$ cat config.mk
export PLATFORM = asap7
export DESIGN_NAME = lru_update
export DESIGN_NICKNAME = d
export VERILOG_FILES = /design/src/rtl/lru_update.sv
export SDC_FILE = /design/constraint.sdc
export NUM_CORES = 1
export LEC_CHECK = 0
export BUFFER_PORTS_ARGS = -buffer_cell BUFx4_ASAP7_75t_R
export CORE_MARGIN = 3
export CORE_UTILIZATION = 65
export CORNER = WC
export DETAILED_ROUTE_END_ITERATION = 10
export GPL_ROUTABILITY_DRIVEN = 0
export PLACE_DENSITY_LB_ADDON = 0.25
export SLEW_MARGIN = 25
export SYNTH_ARGS = -nofsm -noshare
export SYNTH_HDL_FRONTEND = slang
export SYNTH_SLANG_ARGS = --single-unit
$ cat constraint.sdc
# times in ps, capacitances in fF
create_clock -name clk -period 900 [get_ports clk]
set_input_delay 180 -clock clk [delete_from_list [all_inputs] [get_ports clk]]
set_output_delay 180 -clock clk [all_outputs]
set_load 5 [all_outputs]
$ cat src/rtl/lru_update.sv
// lru_update: per-set tree-PLRU state store with a one-deep update pipeline.
//
// Each set holds an (a_size-1)-bit tree-PLRU row. Node 0 is the root, and
// node a has children 2a+1 (left) and 2a+2 (right). A node bit of 0 points
// the victim path right, and a node bit of 1 points it left.
//
// An accepted access captures the current row of its set. The updated row
// is written back on the following edge. After reset, and after every
// flush, an INIT sweep zeroes one row per cycle before accesses are
// accepted again.
//
// Optional feature macro: LRU_BYPASS_EN
//   defined   - same-set hazards are resolved by forwarding the pending
//               updated row to both the capture path and the lookup path.
//   undefined - a same-set access stalls for one cycle, and a lookup
//               returns the stored row, which may be one cycle stale.
module lru_update #(
    parameter int a_size = 8,
    parameter int sets   = 16
) (
    input  logic                        clk,
    input  logic                        rst_n,
    input  logic                        flush,
    input  logic                        acc_valid,
    output logic                        acc_ready,
    input  logic [$clog2(sets)-1:0]     acc_set,
    input  logic [$clog2(a_size)-1:0]   acc_way,
    input  logic [$clog2(sets)-1:0]     lookup_set,
    output logic [a_size-2:0]           lru_bits,
    output logic                        init_busy
);

    localparam int SW = $clog2(sets);
    localparam int WW = $clog2(a_size);
    localparam int NB = a_size - 1;

    localparam logic [SW-1:0] LAST_SET = SW'(sets - 1);
    localparam logic [SW-1:0] ONE_S    = {{(SW-1){1'b0}}, 1'b1};
    localparam logic [WW-1:0] ONE_W    = {{(WW-1){1'b0}}, 1'b1};
    localparam logic [WW-1:0] ZERO_W   = {WW{1'b0}};

    typedef enum logic [0:0] {
        ST_INIT = 1'b0,
        ST_RUN  = 1'b1
    } state_t;

    state_t          state_r;
    logic [SW-1:0]   cnt_r;
    logic            pend_valid_r;
    logic [SW-1:0]   pend_set_r;
    logic [WW-1:0]   pend_way_r;
    logic [NB-1:0]   pend_row_r;
    logic [NB-1:0]   rows_r [sets];

    logic            hazard_s;
    logic            accept_s;
    logic [NB-1:0]   pend_upd_s;
    logic [NB-1:0]   capture_row_s;
    logic [NB-1:0]   lookup_row_s;

    // Walk the path from the root to a leaf, steered by the way bits taken
    // MSB first. Every node on the path is set to the branch taken.
    // Nodes off the path keep their values.
    function automatic logic [NB-1:0] upd(input logic [NB-1:0] row,
                                          input logic [WW-1:0] way);
        logic [NB-1:0] r;
        logic [WW-1:0] w;
        logic [WW-1:0] a;
        logic          b;
        r = row;
        w = way;
        a = ZERO_W;
        for (int i = 0; i < WW; i++) begin
            b    = w[WW-1];
            r[a] = b;
            a    = (a << 1'b1) + ONE_W + (b ? ONE_W : ZERO_W);
            w    = w << 1'b1;
        end
        return r;
    endfunction

    // Hazard detection, the updated pending row, and the accept handshake.
    always_comb begin
        hazard_s   = pend_valid_r && (pend_set_r == acc_set);
        pend_upd_s = upd(pend_row_r, pend_way_r);
        acc_ready  = 1'b0;
        if ((state_r == ST_RUN) && !flush) begin
`ifdef LRU_BYPASS_EN
            acc_ready = 1'b1;
`else
            if (hazard_s) begin
                acc_ready = 1'b0;
            end else begin
                acc_ready = 1'b1;
            end
`endif
        end else begin
            acc_ready = 1'b0;
        end
        accept_s = acc_valid && acc_ready;
    end

    // Select the row captured for a new access and the row loaded for a lookup.
    always_comb begin
        capture_row_s = rows_r[acc_set];
        lookup_row_s  = rows_r[lookup_set];
`ifdef LRU_BYPASS_EN
        if (hazard_s) begin
            capture_row_s = pend_upd_s;
        end else begin
            capture_row_s = rows_r[acc_set];
        end
        if (pend_valid_r && (pend_set_r == lookup_set)) begin
            lookup_row_s = pend_upd_s;
        end else begin
            lookup_row_s = rows_r[lookup_set];
        end
`endif
    end

    // INIT/RUN sequencing and the sweep counter. A flush restarts the sweep.
    always_ff @(posedge clk or negedge rst_n) begin
        if (!rst_n) begin
            state_r <= ST_INIT;
            cnt_r   <= {SW{1'b0}};
        end else begin
            case (state_r)
                ST_INIT: begin
                    if (flush) begin
                        cnt_r <= {SW{1'b0}};
                    end else if (cnt_r == LAST_SET) begin
                        state_r <= ST_RUN;
                        cnt_r   <= {SW{1'b0}};
                    end else begin
                        cnt_r <= cnt_r + ONE_S;
                    end
                end
                ST_RUN: begin
                    if (flush) begin
                        state_r <= ST_INIT;
                        cnt_r   <= {SW{1'b0}};
                    end else begin
                        state_r <= ST_RUN;
                    end
                end
                default: begin
                    state_r <= ST_INIT;
                    cnt_r   <= {SW{1'b0}};
                end
            endcase
        end
    end

    // Pending-update stage plus the registered lookup output.
    always_ff @(posedge clk or negedge rst_n) begin
        if (!rst_n) begin
            pend_valid_r <= 1'b0;
            pend_set_r   <= {SW{1'b0}};
            pend_way_r   <= {WW{1'b0}};
            pend_row_r   <= {NB{1'b0}};
            lru_bits     <= {NB{1'b0}};
        end else begin
            pend_valid_r <= accept_s;
            if (accept_s) begin
                pend_set_r <= acc_set;
                pend_way_r <= acc_way;
                pend_row_r <= capture_row_s;
            end else begin
                pend_set_r <= pend_set_r;
            end
            lru_bits <= lookup_row_s;
        end
    end

    // Row storage. The pending write-back lands first, then the sweep zeroes its row.
    always_ff @(posedge clk or negedge rst_n) begin
        if (!rst_n) begin
            for (int k = 0; k < sets; k++) begin
                rows_r[k] <= {NB{1'b0}};
            end
        end else begin
            if (pend_valid_r) begin
                rows_r[pend_set_r] <= pend_upd_s;
            end
            if (state_r == ST_INIT) begin
                rows_r[cnt_r] <= {NB{1'b0}};
            end
        end
    end

    // init_busy mirrors the FSM state.
    assign init_busy = (state_r == ST_INIT);

endmodule

$ cat asap7_excerpts/config.mk
# Excerpt of asap7/config.mk
# The design's config.mk overrides what is set with ?=.
export DONT_USE_CELLS          = *x1p*_ASAP7* *xp*_ASAP7*
export DONT_USE_CELLS          += SDF* ICG*
export IO_PLACER_H             ?= M4
export IO_PLACER_V             ?= M5
export MIN_ROUTING_LAYER       ?= M2
export MIN_CLK_ROUTING_LAYER   ?= M4
export MAX_ROUTING_LAYER       ?= M7
$ cat asap7_excerpts/tech.lef
# Excerpt of asap7/lef/asap7_tech_1x_201209.lef
LAYER M1
  TYPE ROUTING ;
  DIRECTION VERTICAL ;
  PITCH 0.036 ;
  WIDTH 0.018 ;
END M1
LAYER M2
  TYPE ROUTING ;
  DIRECTION HORIZONTAL ;
  WIDTH 0.018 ;
  PITCH 0.045 0.036 ;
END M2
LAYER M3
  TYPE ROUTING ;
  DIRECTION VERTICAL ;
  PITCH 0.036 ;
  WIDTH 0.018 ;
END M3
LAYER M4
  TYPE ROUTING ;
  DIRECTION HORIZONTAL ;
  PITCH 0.048 ;
  WIDTH 0.024 ;
END M4
LAYER M5
  TYPE ROUTING ;
  DIRECTION VERTICAL ;
  PITCH 0.048 ;
  WIDTH 0.024 ;
END M5
LAYER M6
  TYPE ROUTING ;
  DIRECTION HORIZONTAL ;
  PITCH 0.064 ;
  WIDTH 0.032 ;
END M6
LAYER M7
  TYPE ROUTING ;
  DIRECTION VERTICAL ;
  PITCH 0.064 ;
  WIDTH 0.032 ;
  TYPE ROUTING ;
  DIRECTION VERTICAL ;
END M7
# Excerpt of asap7/lef/asap7sc7p5t_28_R_1x_220121a.lef
SITE asap7sc7p5t
  CLASS CORE ;
  SIZE 0.054 BY 0.270 ;
END asap7sc7p5t
$ cat asap7_excerpts/setRC.tcl
# Excerpt of asap7/setRC.tcl
# kohm/um and fF/um, for estimates until the routed wires are extracted.
set_layer_rc -layer M2 -resistance 4.62311E-02 -capacitance 1.84542E-01
set_layer_rc -layer M3 -resistance 3.63251E-02 -capacitance 1.53955E-01
set_layer_rc -layer M4 -resistance 2.03083E-02 -capacitance 1.89434E-01
set_layer_rc -layer M5 -resistance 1.93005E-02 -capacitance 1.71593E-01
set_layer_rc -layer M6 -resistance 1.18619E-02 -capacitance 1.76146E-01
set_layer_rc -layer M7 -resistance 1.25311E-02 -capacitance 1.47030E-01
set_wire_rc -signal -resistance 3.23151E-02 -capacitance 1.73323E-01
set_wire_rc -clock -resistance 5.13971E-02 -capacitance 1.44549E-01
$ cat asap7_excerpts/cells.lib
/* An excerpt, not the whole library; the values are those that the flow read. Cells: for some kinds
   of gate, the type with the most instances after synthesis (run 1). It also covers part of the
   worst setup path after synthesis (run 1). Delay tables are given for some arcs of that path.
   Where several tables fit an arc's edges, the slowest sets its delay; tables that set no delay on
   this path are left out. The other tables are samples, cut to their first index points. Units and
   nominal conditions, the same in each file, are given once. Other cells, attributes and tables are
   omitted. */
/* asap7/lib/NLDM/asap7sc7p5t_INVBUF_RVT_SS_nldm_220122.lib.gz */
library (asap7sc7p5t_INVBUF_RVT_SS_nldm_211120) {
  delay_model : table_lookup;
  capacitive_load_unit (1,ff);
  leakage_power_unit : "1pW";
  time_unit : "1ps";
  voltage_unit : "1V";
  nom_temperature : 100;
  nom_voltage : 0.63;
  operating_conditions (PVT_0P63V_100C) {
    process : 1;
    temperature : 100;
    voltage : 0.63;
  }
  lu_table_template (delay_template_7x7_x1) {
    variable_1 : input_net_transition;
    variable_2 : total_output_net_capacitance;
  }
  cell (BUFx6f_ASAP7_75t_R) {
    area : 0.1458;
    pin (Y) {
      direction : output;
      function : "A";
      max_capacitance : 184.32;
      timing () {
        related_pin : "A";
        timing_sense : positive_unate;
        timing_type : combinational;
        cell_fall (delay_template_7x7_x1) {
          index_1 ("5, 10, 20, 40, 80, 160, 320");
          index_2 ("2.88, 5.76, 11.52, 23.04, 46.08, 92.16, 184.32");
          values ( \
            "23.4347, 26.8166, 32.4494, 42.4492, 61.4884, 99.0754, 174.014", \
            "25.3251, 28.6431, 34.2268, 44.2316, 63.2571, 100.827, 175.808", \
            "28.8082, 32.1925, 37.8381, 47.8333, 66.8814, 104.484, 179.415", \
            "35.6888, 39.0962, 44.7122, 54.6717, 73.7153, 111.175, 186.126", \
            "45.8207, 49.4843, 55.4354, 65.6246, 84.6795, 122.125, 197.015", \
            "59.1864, 63.2342, 69.599, 80.1976, 99.4632, 136.81, 211.456", \
            "76.2117, 80.7925, 87.8708, 99.0524, 118.571, 156.154, 230.7" \
          );
        }
      }
    }
    pin (A) {
      direction : input;
      capacitance : 1.11924;
      rise_capacitance : 1.11924;
      fall_capacitance : 1.11802;
    }
  }
}
/* asap7/lib/NLDM/asap7sc7p5t_OA_RVT_SS_nldm_211120.lib.gz */
library (asap7sc7p5t_OA_RVT_SS_nldm_211120) {
  power_lut_template (power_template_7x7_x1) {
    variable_1 : input_transition_time;
    variable_2 : total_output_net_capacitance;
  }
  cell (OA211x2_ASAP7_75t_R) {
    area : 0.11664;
    leakage_power () {
      value : 2244.72;
    }
    pin (Y) {
      direction : output;
      function : "(A1 * B * C) + (A2 * B * C)";
      max_capacitance : 92.16;
      internal_power () {
        related_pin : "C";
        when : "(!A1 * A2 * B)";
        rise_power (power_template_7x7_x1) {
          index_1 ("5, 10");
          index_2 ("1.44, 2.88, 5.76");
          values ( \
            "0.144204, 0.147983, 0.153356", \
            "0.143526, 0.147316, 0.152739" \
          );
        }
      }
    }
    pin (A1) {
      direction : input;
      capacitance : 0.452518;
      rise_capacitance : 0.450054;
      fall_capacitance : 0.452518;
    }
    pin (A2) {
      direction : input;
      capacitance : 0.481403;
      rise_capacitance : 0.481403;
      fall_capacitance : 0.480953;
    }
    pin (B) {
      direction : input;
      capacitance : 0.364942;
      rise_capacitance : 0.364942;
      fall_capacitance : 0.359935;
    }
    pin (C) {
      direction : input;
      capacitance : 0.375156;
      rise_capacitance : 0.375156;
      fall_capacitance : 0.368269;
    }
  }
}
/* asap7/lib/NLDM/asap7sc7p5t_SEQ_RVT_SS_nldm_220123.lib */
library (asap7sc7p5t_SEQ_RVT_SS_nldm_220123) {
  power_lut_template (passive_power_template_7x1) {
    variable_1 : input_transition_time;
  }
  cell (DFFASRHQNx1_ASAP7_75t_R) {
    area : 0.37908;
    leakage_power () {
      value : 4004.39;
    }
    pin (QN) {
      direction : output;
      function : "IQN";
      max_capacitance : 46.08;
    }
    pin (CLK) {
      direction : input;
      capacitance : 0.433982;
      rise_capacitance : 0.433982;
      fall_capacitance : 0.433396;
      internal_power () {
        when : "(!D * !RESETN * !SETN * !QN)";
        rise_power (passive_power_template_7x1) {
          index_1 ("5, 10");
          values ( \
            "0.212268, 0.210696" \
          );
        }
      }
    }
    pin (D) {
      direction : input;
      capacitance : 0.527811;
      rise_capacitance : 0.527811;
      fall_capacitance : 0.521693;
    }
    pin (RESETN) {
      direction : input;
      capacitance : 0.704025;
      rise_capacitance : 0.704025;
      fall_capacitance : 0.701066;
    }
    pin (SETN) {
      direction : input;
      capacitance : 1.02641;
      rise_capacitance : 1.02641;
      fall_capacitance : 1.0259;
    }
    ff (IQN,IQNN) {
      clear : "!SETN";
      clocked_on : "CLK";
      next_state : "!D";
      preset : "!RESETN";
    }
  }
}
/* asap7/lib/NLDM/asap7sc7p5t_SIMPLE_RVT_SS_nldm_211120.lib.gz */
library (asap7sc7p5t_SIMPLE_RVT_SS_nldm_211120) {
  lu_table_template (delay_template_7x7_x1) {
    variable_1 : input_net_transition;
    variable_2 : total_output_net_capacitance;
  }
  cell (NAND2x1_ASAP7_75t_R) {
    area : 0.08748;
    leakage_power () {
      value : 1019.9;
    }
    pin (Y) {
      direction : output;
      function : "(!A) + (!B)";
      max_capacitance : 46.08;
    }
    pin (A) {
      direction : input;
      capacitance : 0.924899;
      rise_capacitance : 0.924899;
      fall_capacitance : 0.89242;
    }
    pin (B) {
      direction : input;
      capacitance : 0.924444;
      rise_capacitance : 0.924352;
      fall_capacitance : 0.924444;
    }
  }
  cell (XNOR2x2_ASAP7_75t_R) {
    area : 0.16038;
    pin (Y) {
      direction : output;
      function : "(A * B) + (!A * !B)";
      max_capacitance : 92.16;
      timing () {
        related_pin : "B";
        timing_sense : negative_unate;
        timing_type : combinational;
        when : "!A";
        cell_fall (delay_template_7x7_x1) {
          index_1 ("5, 10, 20, 40, 80, 160, 320");
          index_2 ("1.44, 2.88, 5.76, 11.52, 23.04, 46.08, 92.16");
          values ( \
            "51.3078, 56.915, 65.9731, 81.4372, 110.101, 166.17, 277.841", \
            "52.9318, 58.5412, 67.5719, 83.0683, 111.733, 167.797, 279.48", \
            "55.9515, 61.5495, 70.5937, 86.0931, 114.759, 170.833, 282.501", \
            "61.3654, 66.9726, 76.0082, 91.496, 120.165, 176.244, 287.913", \
            "69.093, 74.6678, 83.7015, 99.2027, 127.833, 183.915, 295.574", \
            "80.7825, 86.3606, 95.3609, 110.77, 139.363, 195.42, 307.062", \
            "97.6364, 103.203, 112.251, 127.734, 156.332, 212.305, 323.952" \
          );
        }
      }
    }
    pin (A) {
      direction : input;
      capacitance : 0.902191;
      rise_capacitance : 0.901377;
      fall_capacitance : 0.902191;
    }
    pin (B) {
      direction : input;
      capacitance : 0.858791;
      rise_capacitance : 0.858791;
      fall_capacitance : 0.773648;
    }
  }
}
[Cells and area after synthesis (run 1), for the excerpt's cell types]
Cells by type
  NAND2x1: count 174, total area 15.222 um^2
  OA211x2: count 165, total area 19.246 um^2
  DFFASRHQNx1: count 138, total area 52.313 um^2
  BUFx6f: count 11, total area 1.604 um^2
  XNOR2x2: count 4, total area 0.642 um^2
  other types (25): count 527, total area 45.023 um^2
  total: count 1019, total area 134.049 um^2

[Slew, load and delay along the worst setup path after synthesis (run 1)]
No wires, ideal clock.
Start of the path
  path kind: input to output
  input arrival: 180.0 ps
Arcs
  XNOR2x2: timing arc B->Y, transitions rise->fall, slew at the input 0.0 ps, load capacitance 0.43 fF, cell delay 45.8 ps, arrival at the output 225.8 ps
  OR5x1: timing arc D->Y, transitions fall->fall, slew at the input 14.6 ps, load capacitance 1.12 fF, cell delay 75.5 ps, arrival at the output 301.3 ps
  BUFx6f: timing arc A->Y, transitions fall->fall, slew at the input 31.2 ps, load capacitance 5.74 fF, cell delay 36.0 ps, arrival at the output 337.3 ps
  AND2x2: timing arc B->Y, transitions fall->fall, slew at the input 17.3 ps, load capacitance 5.00 fF, cell delay 43.3 ps, arrival at the output 380.6 ps
End of the path
  data arrival time: 380.6 ps
  required time: 720.0 ps
  path slack: 339.4 ps

==> results of run 1 <==
cell type report:
class	instances	area (µm²)	share of cell area
clock buffers	27	4.93	0.0360
clock inverters	4	0.306	0.00224
inverters	74	3.32	0.0243
multi-input cells	622	62.8	0.459
flip-flops and latches	138	52.3	0.382
well taps	104	3.03	0.0222
tie cells	138	6.04	0.0441
repair buffers	30	4.10	0.0299
sequential cells by signal, summed over array words and instances, names as in the netlist:
signal and cells:
state_r 1, pend_valid_r 1, pend_row_r 6, pend_way_r 3, lru_bits 7, cnt_r 4
pend_set_r 4, rows_r 112
cells in the mapped netlist (13+ instances only):
master and instances:
DFFASRHQNx1_ASAP7_75t_R 138, BUFx2_ASAP7_75t_R 97, OR3x1_ASAP7_75t_R 35, OA211x2_ASAP7_75t_R 165
OR2x2_ASAP7_75t_R 16, BUFx3_ASAP7_75t_R 74, OA21x2_ASAP7_75t_R 13, INVx1_ASAP7_75t_R 71
NAND2x1_ASAP7_75t_R 174, AND2x2_ASAP7_75t_R 48, AND3x1_ASAP7_75t_R 23, AO21x1_ASAP7_75t_R 74
through the flow:
step                      hold WS (ps)  setup slack [ps]  instance area [µm²]  utilization
after floorplan                    110               339                  140            -
after global placement             116               238                  130        0.648
after detailed placement           116               237                  130        0.648
after CTS                         62.4               209                  135        0.674
after global routing              59.3               198                  137        0.681
final                             61.1               211                  137        0.681
routing by layer:
layer	track usage	up-vias	wire length (µm)
M3	0.173	751	1510
M7	0	-	0
M1	-	3248	-
M5	0.0197	0	74
M2	0.187	5080	946
M4	0.0248	52	391
M6	0	0	0
kinds of logic (layout without fill, tap and decap cells):
group,count (synthesis),count (layout),synth area share
xor gates and xnor gates,5,5,0.00609
AOI/OAI and AO/OA,294,294,0.246
buffers and inverters,258,135,0.141
DFF,138,138,0.390
other,1,138,0.000326
and+or+nand+nor,323,323,0.217
power by group through the flow:
stage | combinational (mW) | clock, mW | sequential, mW
finish | 0.0543 | 0.144 | 0.0915
global route | 0.0564 | 0.149 | 0.0916
CTS | 0.0522 | 0.144 | 0.0914
detailed placement | 0.0521 | 0 | 0.0933
global placement | 0.0517 | 0 | 0.0933
floorplan | 0.0445 | 0 | 0.0916
worst min path at each step:
stage / startpoint / end
floorplan: cnt_r[3]$_DFFE_PN0P_ / cnt_r[3]$_DFFE_PN0P_
global placement: state_r$_DFF_PN0_ / state_r$_DFF_PN0_
detailed placement: state_r$_DFF_PN0_ / state_r$_DFF_PN0_
CTS: rst_n / rows_r[49]$_DFF_PN0_
global route: rst_n / rows_r[49]$_DFF_PN0_
finish: rst_n / rows_r[49]$_DFF_PN0_
==> metrics.txt, run 1 <==
# TYPE chip_impl_metric gauge
chip_impl_info{name="hold_crit_path_type",value="input port to async pin"} 1
chip_impl_metric{name="postCtsSetupRepairBufs",unit=""} 0
chip_impl_metric{name="reg2regPathDepth",unit=""} 5
chip_impl_metric{name="ctsHtreeMaxLevel",unit=""} 4
chip_impl_metric{name="ys_seq_elements",unit=""} 138
chip_impl_metric{name="max_clock_freq",unit="MHz"} 1450
chip_impl_metric{name="numPlacedInstances",unit=""} 1102
chip_impl_metric{name="fin_setup_tns",unit="ps"} 0
chip_impl_metric{name="core_region_area",unit="µm²"} 201
chip_impl_info{name="cts_tree",value="done"} 1
chip_impl_metric{name="drt-vias-per-instance",unit=""} 8.03
chip_impl_info{name="timing.critical_path.cells",value="XNOR2x2 -> OR5x1 -> AND2x2 -> BUFx4"} 1
chip_impl_metric{name="ctsLongestPathBuffers",unit=""} 2
chip_impl_info{name="synth-main-ff-cell",value="DFFASRHQNx1_ASAP7_75t_R"} 1
chip_impl_info{name="rsz0062_at_grt",value="false"} 1
chip_impl_metric{name="die_area",unit="µm²"} 415
chip_impl_metric{name="hold_buf_cts",unit=""} 0
chip_impl_info{name="nature_of_the_critical_path_endpoint",value="output port"} 1
chip_impl_metric{name="post-route-period-util",unit=""} 0.765
chip_impl_metric{name="clk-insertion-delay-late",unit="ps"} 125
chip_impl_metric{name="max_cap_violations",unit=""} 0
chip_impl_info{name="regToRegStartpoint",value="pend_set_r[3]$_DFFE_PN0P_"} 1
chip_impl_metric{name="n_antenna_cell",unit=""} 0
chip_impl_metric{name="placement_rows",unit=""} 52
chip_impl_metric{name="initial_util",unit=""} 0.667
chip_impl_metric{name="per_cell_routed_wire_length",unit="µm"} 2.57
chip_impl_info{name="cp-endpoint",value="acc_ready"} 1
chip_impl_metric{name="cp_data_required_time",unit="ps"} 720
chip_impl_info{name="top_cells_by_area_synth",value="DFFASRHQNx1_ASAP7_75t_R, OA211x2_ASAP7_75t_R, NAND2x1_ASAP7_75t_R"} 1
chip_impl_metric{name="critical_path_depth",unit=""} 4
chip_impl_metric{name="ant_nets",unit=""} 0
chip_impl_metric{name="netSwitchingPower",unit="mW"} 0.0913
chip_impl_metric{name="power.internal",unit="mW"} 0.197
chip_impl_metric{name="maximum_number_of_pins_on_one_net_before_global_route_repair",unit=""} 87
chip_impl_metric{name="critPathMaxStageDelay",unit="ps"} 144
chip_impl_metric{name="power_frac_seq",unit=""} 0.316
chip_impl_metric{name="vdd_drop_max",unit="mV"} 1.16
chip_impl_info{name="worst_setup_path_startpoint",value="pend_set_r[3]$_DFFE_PN0P_"} 1
chip_impl_metric{name="syn-cell-area",unit="µm²"} 134
chip_impl_metric{name="dieHeight",unit="µm"} 20.4
chip_impl_info{name="run_status",value="finished, final reports clean"} 1
chip_impl_metric{name="p_sw_frac",unit=""} 0.315
chip_impl_metric{name="finish.net_count",unit=""} 1036
chip_impl_info{name="mostFrequentLayoutCells",value="NAND2x1_ASAP7_75t_R, OA211x2_ASAP7_75t_R, DFFASRHQNx1_ASAP7_75t_R, TIEHIx1_ASAP7_75t_R, AO21x1_ASAP7_75t_R"} 1
chip_impl_metric{name="postSynth.asyncResetShare",unit=""} 1.00
chip_impl_info{name="r2r_end",value="pend_row_r[1]$_DFFE_PN0P_"} 1
chip_impl_metric{name="netlist_instances",unit=""} 1019
chip_impl_info{name="layout.cells.most_common",value="NAND2x1_ASAP7_75t_R"} 1
chip_impl_metric{name="first_global_vias",unit=""} 7784
chip_impl_metric{name="number_of_ports_placed_on_the_die_boundary",unit=""} 24
chip_impl_metric{name="groute.usage.overall",unit=""} 0.0834
chip_impl_metric{name="yosys.area.top_type_share",unit=""} 0.390
chip_impl_info{name="clock-root-buffer",value="BUFx4_ASAP7_75t_R"} 1
chip_impl_metric{name="timing.final.setup_violations",unit=""} 0
chip_impl_info{name="setup.worst_path.class",value="flip-flop to output port"} 1
chip_impl_metric{name="drtPass1Iterations",unit=""} 4
chip_impl_metric{name="route.detailed.drc",unit=""} 0
chip_impl_metric{name="slew_viol_final",unit=""} 0
chip_impl_metric{name="ys_seq_area_frac",unit=""} 0.390
chip_impl_metric{name="dr_total_vias",unit=""} 9131
chip_impl_metric{name="max_slew.worst_pin.slew",unit="ps"} 221
chip_impl_info{name="worstSetupStartpointType",value="flip-flop"} 1
chip_impl_metric{name="cellLeakagePower",unit="nW"} 1470
chip_impl_metric{name="grt_pass1_wl",unit="µm"} 4390
chip_impl_info{name="yosysTopAreaCell",value="DFFASRHQNx1_ASAP7_75t_R"} 1
chip_impl_metric{name="power_frac_clock",unit=""} 0.497
chip_impl_metric{name="number_of_fillers_in_the_final_layout",unit=""} 1067
chip_impl_metric{name="grt_remaining_overflow",unit=""} 0
chip_impl_metric{name="numPortBuffers",unit=""} 23
chip_impl_metric{name="avgSynthCellArea",unit="µm²"} 0.132
chip_impl_metric{name="stdcell_count",unit=""} 1137
chip_impl_metric{name="skew",unit="ps"} 7.64
chip_impl_metric{name="crit_arrival",unit="ps"} 509
chip_impl_metric{name="proportion_of_layout_cells_with_a_drive_suffix_above_1",unit=""} 0.310
chip_impl_metric{name="synthDistinctLibCells",unit=""} 30
chip_impl_metric{name="path_buf_inv",unit=""} 1
chip_impl_metric{name="crit_path_max_fanout",unit=""} 11
chip_impl_metric{name="cts_inserted_buffers",unit=""} 17
chip_impl_info{name="cpLargestDelayFamily",value="flip-flops"} 1
chip_impl_metric{name="fin_total_pwr",unit="mW"} 0.290
chip_impl_metric{name="report.final.hold_viol_count",unit=""} 0
chip_impl_metric{name="clk_transition_reported_paths",unit="ps"} 22
chip_impl_metric{name="synth.yosys.warnings",unit=""} 1
chip_impl_metric{name="die_width",unit="µm"} 20.4
chip_impl_metric{name="area_delta_synth_final",unit="%"} 2.10
chip_impl_metric{name="dp.final_hpwl",unit="µm"} 1910
chip_impl_metric{name="cts_resized",unit=""} 0
chip_impl_metric{name="final.min_clock_period",unit="ps"} 689
chip_impl_metric{name="initial_drc_count",unit=""} 237
chip_impl_metric{name="powerDensity",unit="nW/µm²"} 2120
chip_impl_metric{name="reg2reg_slack",unit="ps"} 354
chip_impl_metric{name="finalWirelength",unit="µm"} 2920
chip_impl_metric{name="timing.slew.headroom",unit=""} 0.308
chip_impl_info{name="cp_slowest_cell",value="DFFASRHQNx1_ASAP7_75t_R"} 1
chip_impl_metric{name="combPwrFrac",unit=""} 0.188
chip_impl_metric{name="cts_sinks",unit=""} 138
(Power assumes the default switching activity.)
==> run 2: changes to the inputs <==
Settings changed: ABC_AREA set to 1, CORE_UTILIZATION 65 to 57.
Clock period 900 ps to 630 ps, I/O delays scaled along.
==> run 2 against run 1 <==
First-iteration DRC count decreased by 18%. Clock-buffer cell count down 9. Cell count is 6.5% higher. Critical path type unchanged. Largest power group unchanged. Highest routed layer unchanged.
==> metrics.txt, run 2 <==
# TYPE chip_impl_metric gauge
chip_impl_info{name="clock-root-buffer",value="BUFx4_ASAP7_75t_R"} 1
chip_impl_metric{name="die_width",unit="µm"} 21.0
chip_impl_info{name="cp_slowest_cell",value="DFFASRHQNx1_ASAP7_75t_R"} 1
chip_impl_metric{name="timing.final.setup_violations",unit=""} 0
chip_impl_metric{name="avgSynthCellArea",unit="µm²"} 0.136
chip_impl_metric{name="post-route-period-util",unit=""} 0.888
chip_impl_metric{name="cts_resized",unit=""} 0
chip_impl_metric{name="ys_seq_elements",unit=""} 138
chip_impl_info{name="largest_register",value="rows_r"} 1
chip_impl_metric{name="initial_util",unit=""} 0.589
chip_impl_metric{name="groute.usage.overall",unit=""} 0.0885
chip_impl_metric{name="dr_total_vias",unit=""} 9762
chip_impl_metric{name="timing.slew.headroom",unit=""} 0.261
chip_impl_metric{name="core_region_area",unit="µm²"} 219
chip_impl_metric{name="ctsHtreeMaxLevel",unit=""} 4
chip_impl_metric{name="post_place_cell_area",unit="µm²"} 138
chip_impl_info{name="synth.cells.most_frequent",value="AOI21x1_ASAP7_75t_R, AO21x1_ASAP7_75t_R, DFFASRHQNx1_ASAP7_75t_R"} 1
chip_impl_metric{name="ant_nets",unit=""} 0
chip_impl_metric{name="drtPass1Iterations",unit=""} 4
chip_impl_metric{name="critPathMaxStageDelay",unit="ps"} 118
chip_impl_metric{name="maximum_number_of_pins_on_one_net_before_global_route_repair",unit=""} 86
chip_impl_metric{name="hold_buf_cts",unit=""} 0
chip_impl_metric{name="ctsLongestPathBuffers",unit=""} 2
chip_impl_info{name="hold_crit_path_type",value="input port to async pin"} 1
chip_impl_info{name="mostFrequentLayoutCells",value="AOI21x1_ASAP7_75t_R, AO21x1_ASAP7_75t_R, DFFASRHQNx1_ASAP7_75t_R, TIEHIx1_ASAP7_75t_R, INVx1_ASAP7_75t_R"} 1
chip_impl_info{name="cts_tree",value="done"} 1
chip_impl_metric{name="numPortBuffers",unit=""} 23
chip_impl_metric{name="cts_sinks",unit=""} 138
chip_impl_metric{name="postSynth.asyncResetShare",unit=""} 1.00
chip_impl_metric{name="numPlacedInstances",unit=""} 1174
chip_impl_info{name="rsz0062_at_grt",value="false"} 1
chip_impl_metric{name="synth.yosys.warnings",unit=""} 1
chip_impl_metric{name="dp.final_hpwl",unit="µm"} 2360
chip_impl_metric{name="synthDistinctLibCells",unit=""} 26
chip_impl_info{name="synth-main-ff-cell",value="DFFASRHQNx1_ASAP7_75t_R"} 1
chip_impl_metric{name="ys_seq_area_frac",unit=""} 0.406
chip_impl_metric{name="crit_arrival",unit="ps"} 434
chip_impl_metric{name="cts_inserted_buffers",unit=""} 17
chip_impl_metric{name="per_cell_routed_wire_length",unit="µm"} 2.69
chip_impl_metric{name="powerDensity",unit="nW/µm²"} 2910
chip_impl_metric{name="final.min_clock_period",unit="ps"} 560
chip_impl_info{name="nature_of_the_critical_path_endpoint",value="output port"} 1
chip_impl_metric{name="grt_remaining_overflow",unit=""} 0
chip_impl_info{name="timing.critical_path.cells",value="XOR2x1 -> AND2x2 -> INVx1 -> OAI21x1 -> INVx3 -> BUFx4"} 1
chip_impl_metric{name="worst_slack",unit="ps"} 70.4
chip_impl_metric{name="cp_data_required_time",unit="ps"} 504
chip_impl_metric{name="vdd_drop_max",unit="mV"} 2.01
chip_impl_metric{name="drt-vias-per-instance",unit=""} 8.06
chip_impl_metric{name="crit_path_max_fanout",unit=""} 5
chip_impl_metric{name="report.final.hold_viol_count",unit=""} 0
chip_impl_metric{name="number_of_ports_placed_on_the_die_boundary",unit=""} 24
chip_impl_metric{name="slew_viol_final",unit=""} 0
chip_impl_metric{name="max_slew.worst_pin.slew",unit="ps"} 236
chip_impl_metric{name="die_area",unit="µm²"} 443
chip_impl_metric{name="route.detailed.drc",unit=""} 0
chip_impl_metric{name="stdcell_count",unit=""} 1211
chip_impl_metric{name="dp_worst_setup_slack",unit="ps"} 117
chip_impl_info{name="top_cells_by_area_synth",value="DFFASRHQNx1_ASAP7_75t_R, AOI21x1_ASAP7_75t_R, AO21x1_ASAP7_75t_R"} 1
chip_impl_metric{name="finalWirelength",unit="µm"} 3260
chip_impl_metric{name="netlist_instances",unit=""} 950
chip_impl_info{name="run_status",value="finished, final reports clean"} 1
chip_impl_metric{name="initial_drc_count",unit=""} 194
chip_impl_metric{name="total_non_filler_cell_area_in_the_finished_layout",unit="µm²"} 144
chip_impl_info{name="worstSetupStartpointType",value="flip-flop"} 1
chip_impl_metric{name="grt_pass1_wl",unit="µm"} 4870
chip_impl_info{name="reg.largest.list",value="rows_r (112), lru_bits (7), pend_row_r (6)"} 1
chip_impl_info{name="yosys.cell_count.top_type",value="AOI21x1_ASAP7_75t_R"} 1
chip_impl_info{name="layout.cells.most_common",value="AOI21x1_ASAP7_75t_R"} 1
chip_impl_metric{name="clk-insertion-delay-late",unit="ps"} 127
chip_impl_info{name="setup.worst_path.class",value="flip-flop to output port"} 1
chip_impl_metric{name="proportion_of_layout_cells_with_a_drive_suffix_above_1",unit=""} 0.148
chip_impl_metric{name="yosys.area.top_type_share",unit=""} 0.406
chip_impl_metric{name="n_antenna_cell",unit=""} 0
chip_impl_metric{name="placement_rows",unit=""} 54
chip_impl_metric{name="cellLeakagePower",unit="nW"} 1500
chip_impl_metric{name="fin_setup_tns",unit="ps"} 0
chip_impl_metric{name="syn-cell-area",unit="µm²"} 129
chip_impl_metric{name="postCtsSetupRepairBufs",unit=""} 0
chip_impl_metric{name="finish.net_count",unit=""} 1105
chip_impl_metric{name="area_delta_synth_final",unit="%"} 11.8
chip_impl_metric{name="skew",unit="ps"} 9.12
chip_impl_info{name="yosysTopAreaCell",value="DFFASRHQNx1_ASAP7_75t_R"} 1
chip_impl_metric{name="largest_register_ff_count",unit=""} 112
chip_impl_metric{name="max_cap_violations",unit=""} 0
chip_impl_metric{name="max_clock_freq",unit="MHz"} 1790
chip_impl_metric{name="whs",unit="ps"} 15.4
chip_impl_metric{name="dieHeight",unit="µm"} 21.0
chip_impl_metric{name="clk_transition_reported_paths",unit="ps"} 25
chip_impl_metric{name="first_global_vias",unit=""} 8163
==> run 2: cell types whose count changed in the layout (fill, tap and decap cells not counted), sizes merged, moves of 34 or more <==
cell / change
AOI21: +195
AO21: +110
OA211: -165
OR3: -34
OAI21: +58
NAND2: -111
==> run 2: layer usage <==
metal	wire length (µm)	global-route usage	vias to the layer above
M1	-	-	3395
M2	1090	0.211	5452
M3	1610	0.175	855
M4	502	0.0271	60
M5	63	0.0173	0
M6	0	0	0
M7	0	0	-
==> run 2: final timing paths <==
check / start / endpoint / slack, ps / cells past startpoint
max: pend_set_r[1]$_DFFE_PN0P_ / acc_ready / 70 / 6
min: rst_n / rows_r[21]$_DFF_PN0_ / 15 / 2
max reg2reg: pend_way_r[2]$_DFFE_PN0P_ / rows_r[76]$_DFF_PN0_ / 132 / 7
min reg2reg: rows_r[63]$_DFF_PN0_ / rows_r[63]$_DFF_PN0_ / 89 / 1
max in group asynchronous: rst_n / pend_valid_r$_DFF_PN0_ / 431 / 4
min in group clk: acc_way[1] / pend_way_r[1]$_DFFE_PN0P_ / 36 / 3
==> run 2: stage by stage <==
step	total power, mW	util
floorplan	0.202	-
global placement	0.221	0.626
global route	0.430	0.659
CTS	0.416	0.654
detailed placement	0.222	0.628
finish	0.419	0.659
==> run 2: critical path: cells and delay by family (launching register included) <==
family                    cells  cell delay, ps
DFF                           1             118
xor gates and xnor gates      1              50
buffers and inverters         3              82
AOI/OAI and AO/OA             1              22
and+or+nand+nor               1              35
==> run 2: cell families after synthesis <==
group                  count (synthesis)  share of synthesized area
AO/OA/AOI/OAI                        508                      0.418
XOR/XNOR                               4                    0.00509
buffers and inverters                156                     0.0710
flip-flops                           138                      0.406
other                                  1                   0.000339
AND/OR/NAND/NOR                      143                      0.100
==> run 2: report_power, final <==
part	switching, mW	internal [mW]
Clock	0.0934	0.103
Combinational	0.0628	0.0310
Sequential	0.00439	0.123
Total	0.161	0.257
==> run 2: layout make-up <==
type,count,area (µm²)
fill,1178,74.7
multi-input combinational,655,67.4
inverter,91,4.10
tap,108,3.15
sequential,138,52.3
clock buffer,18,3.57
tie,138,6.04
clock inverter,14,1.98
timing repair buffer,49,5.57
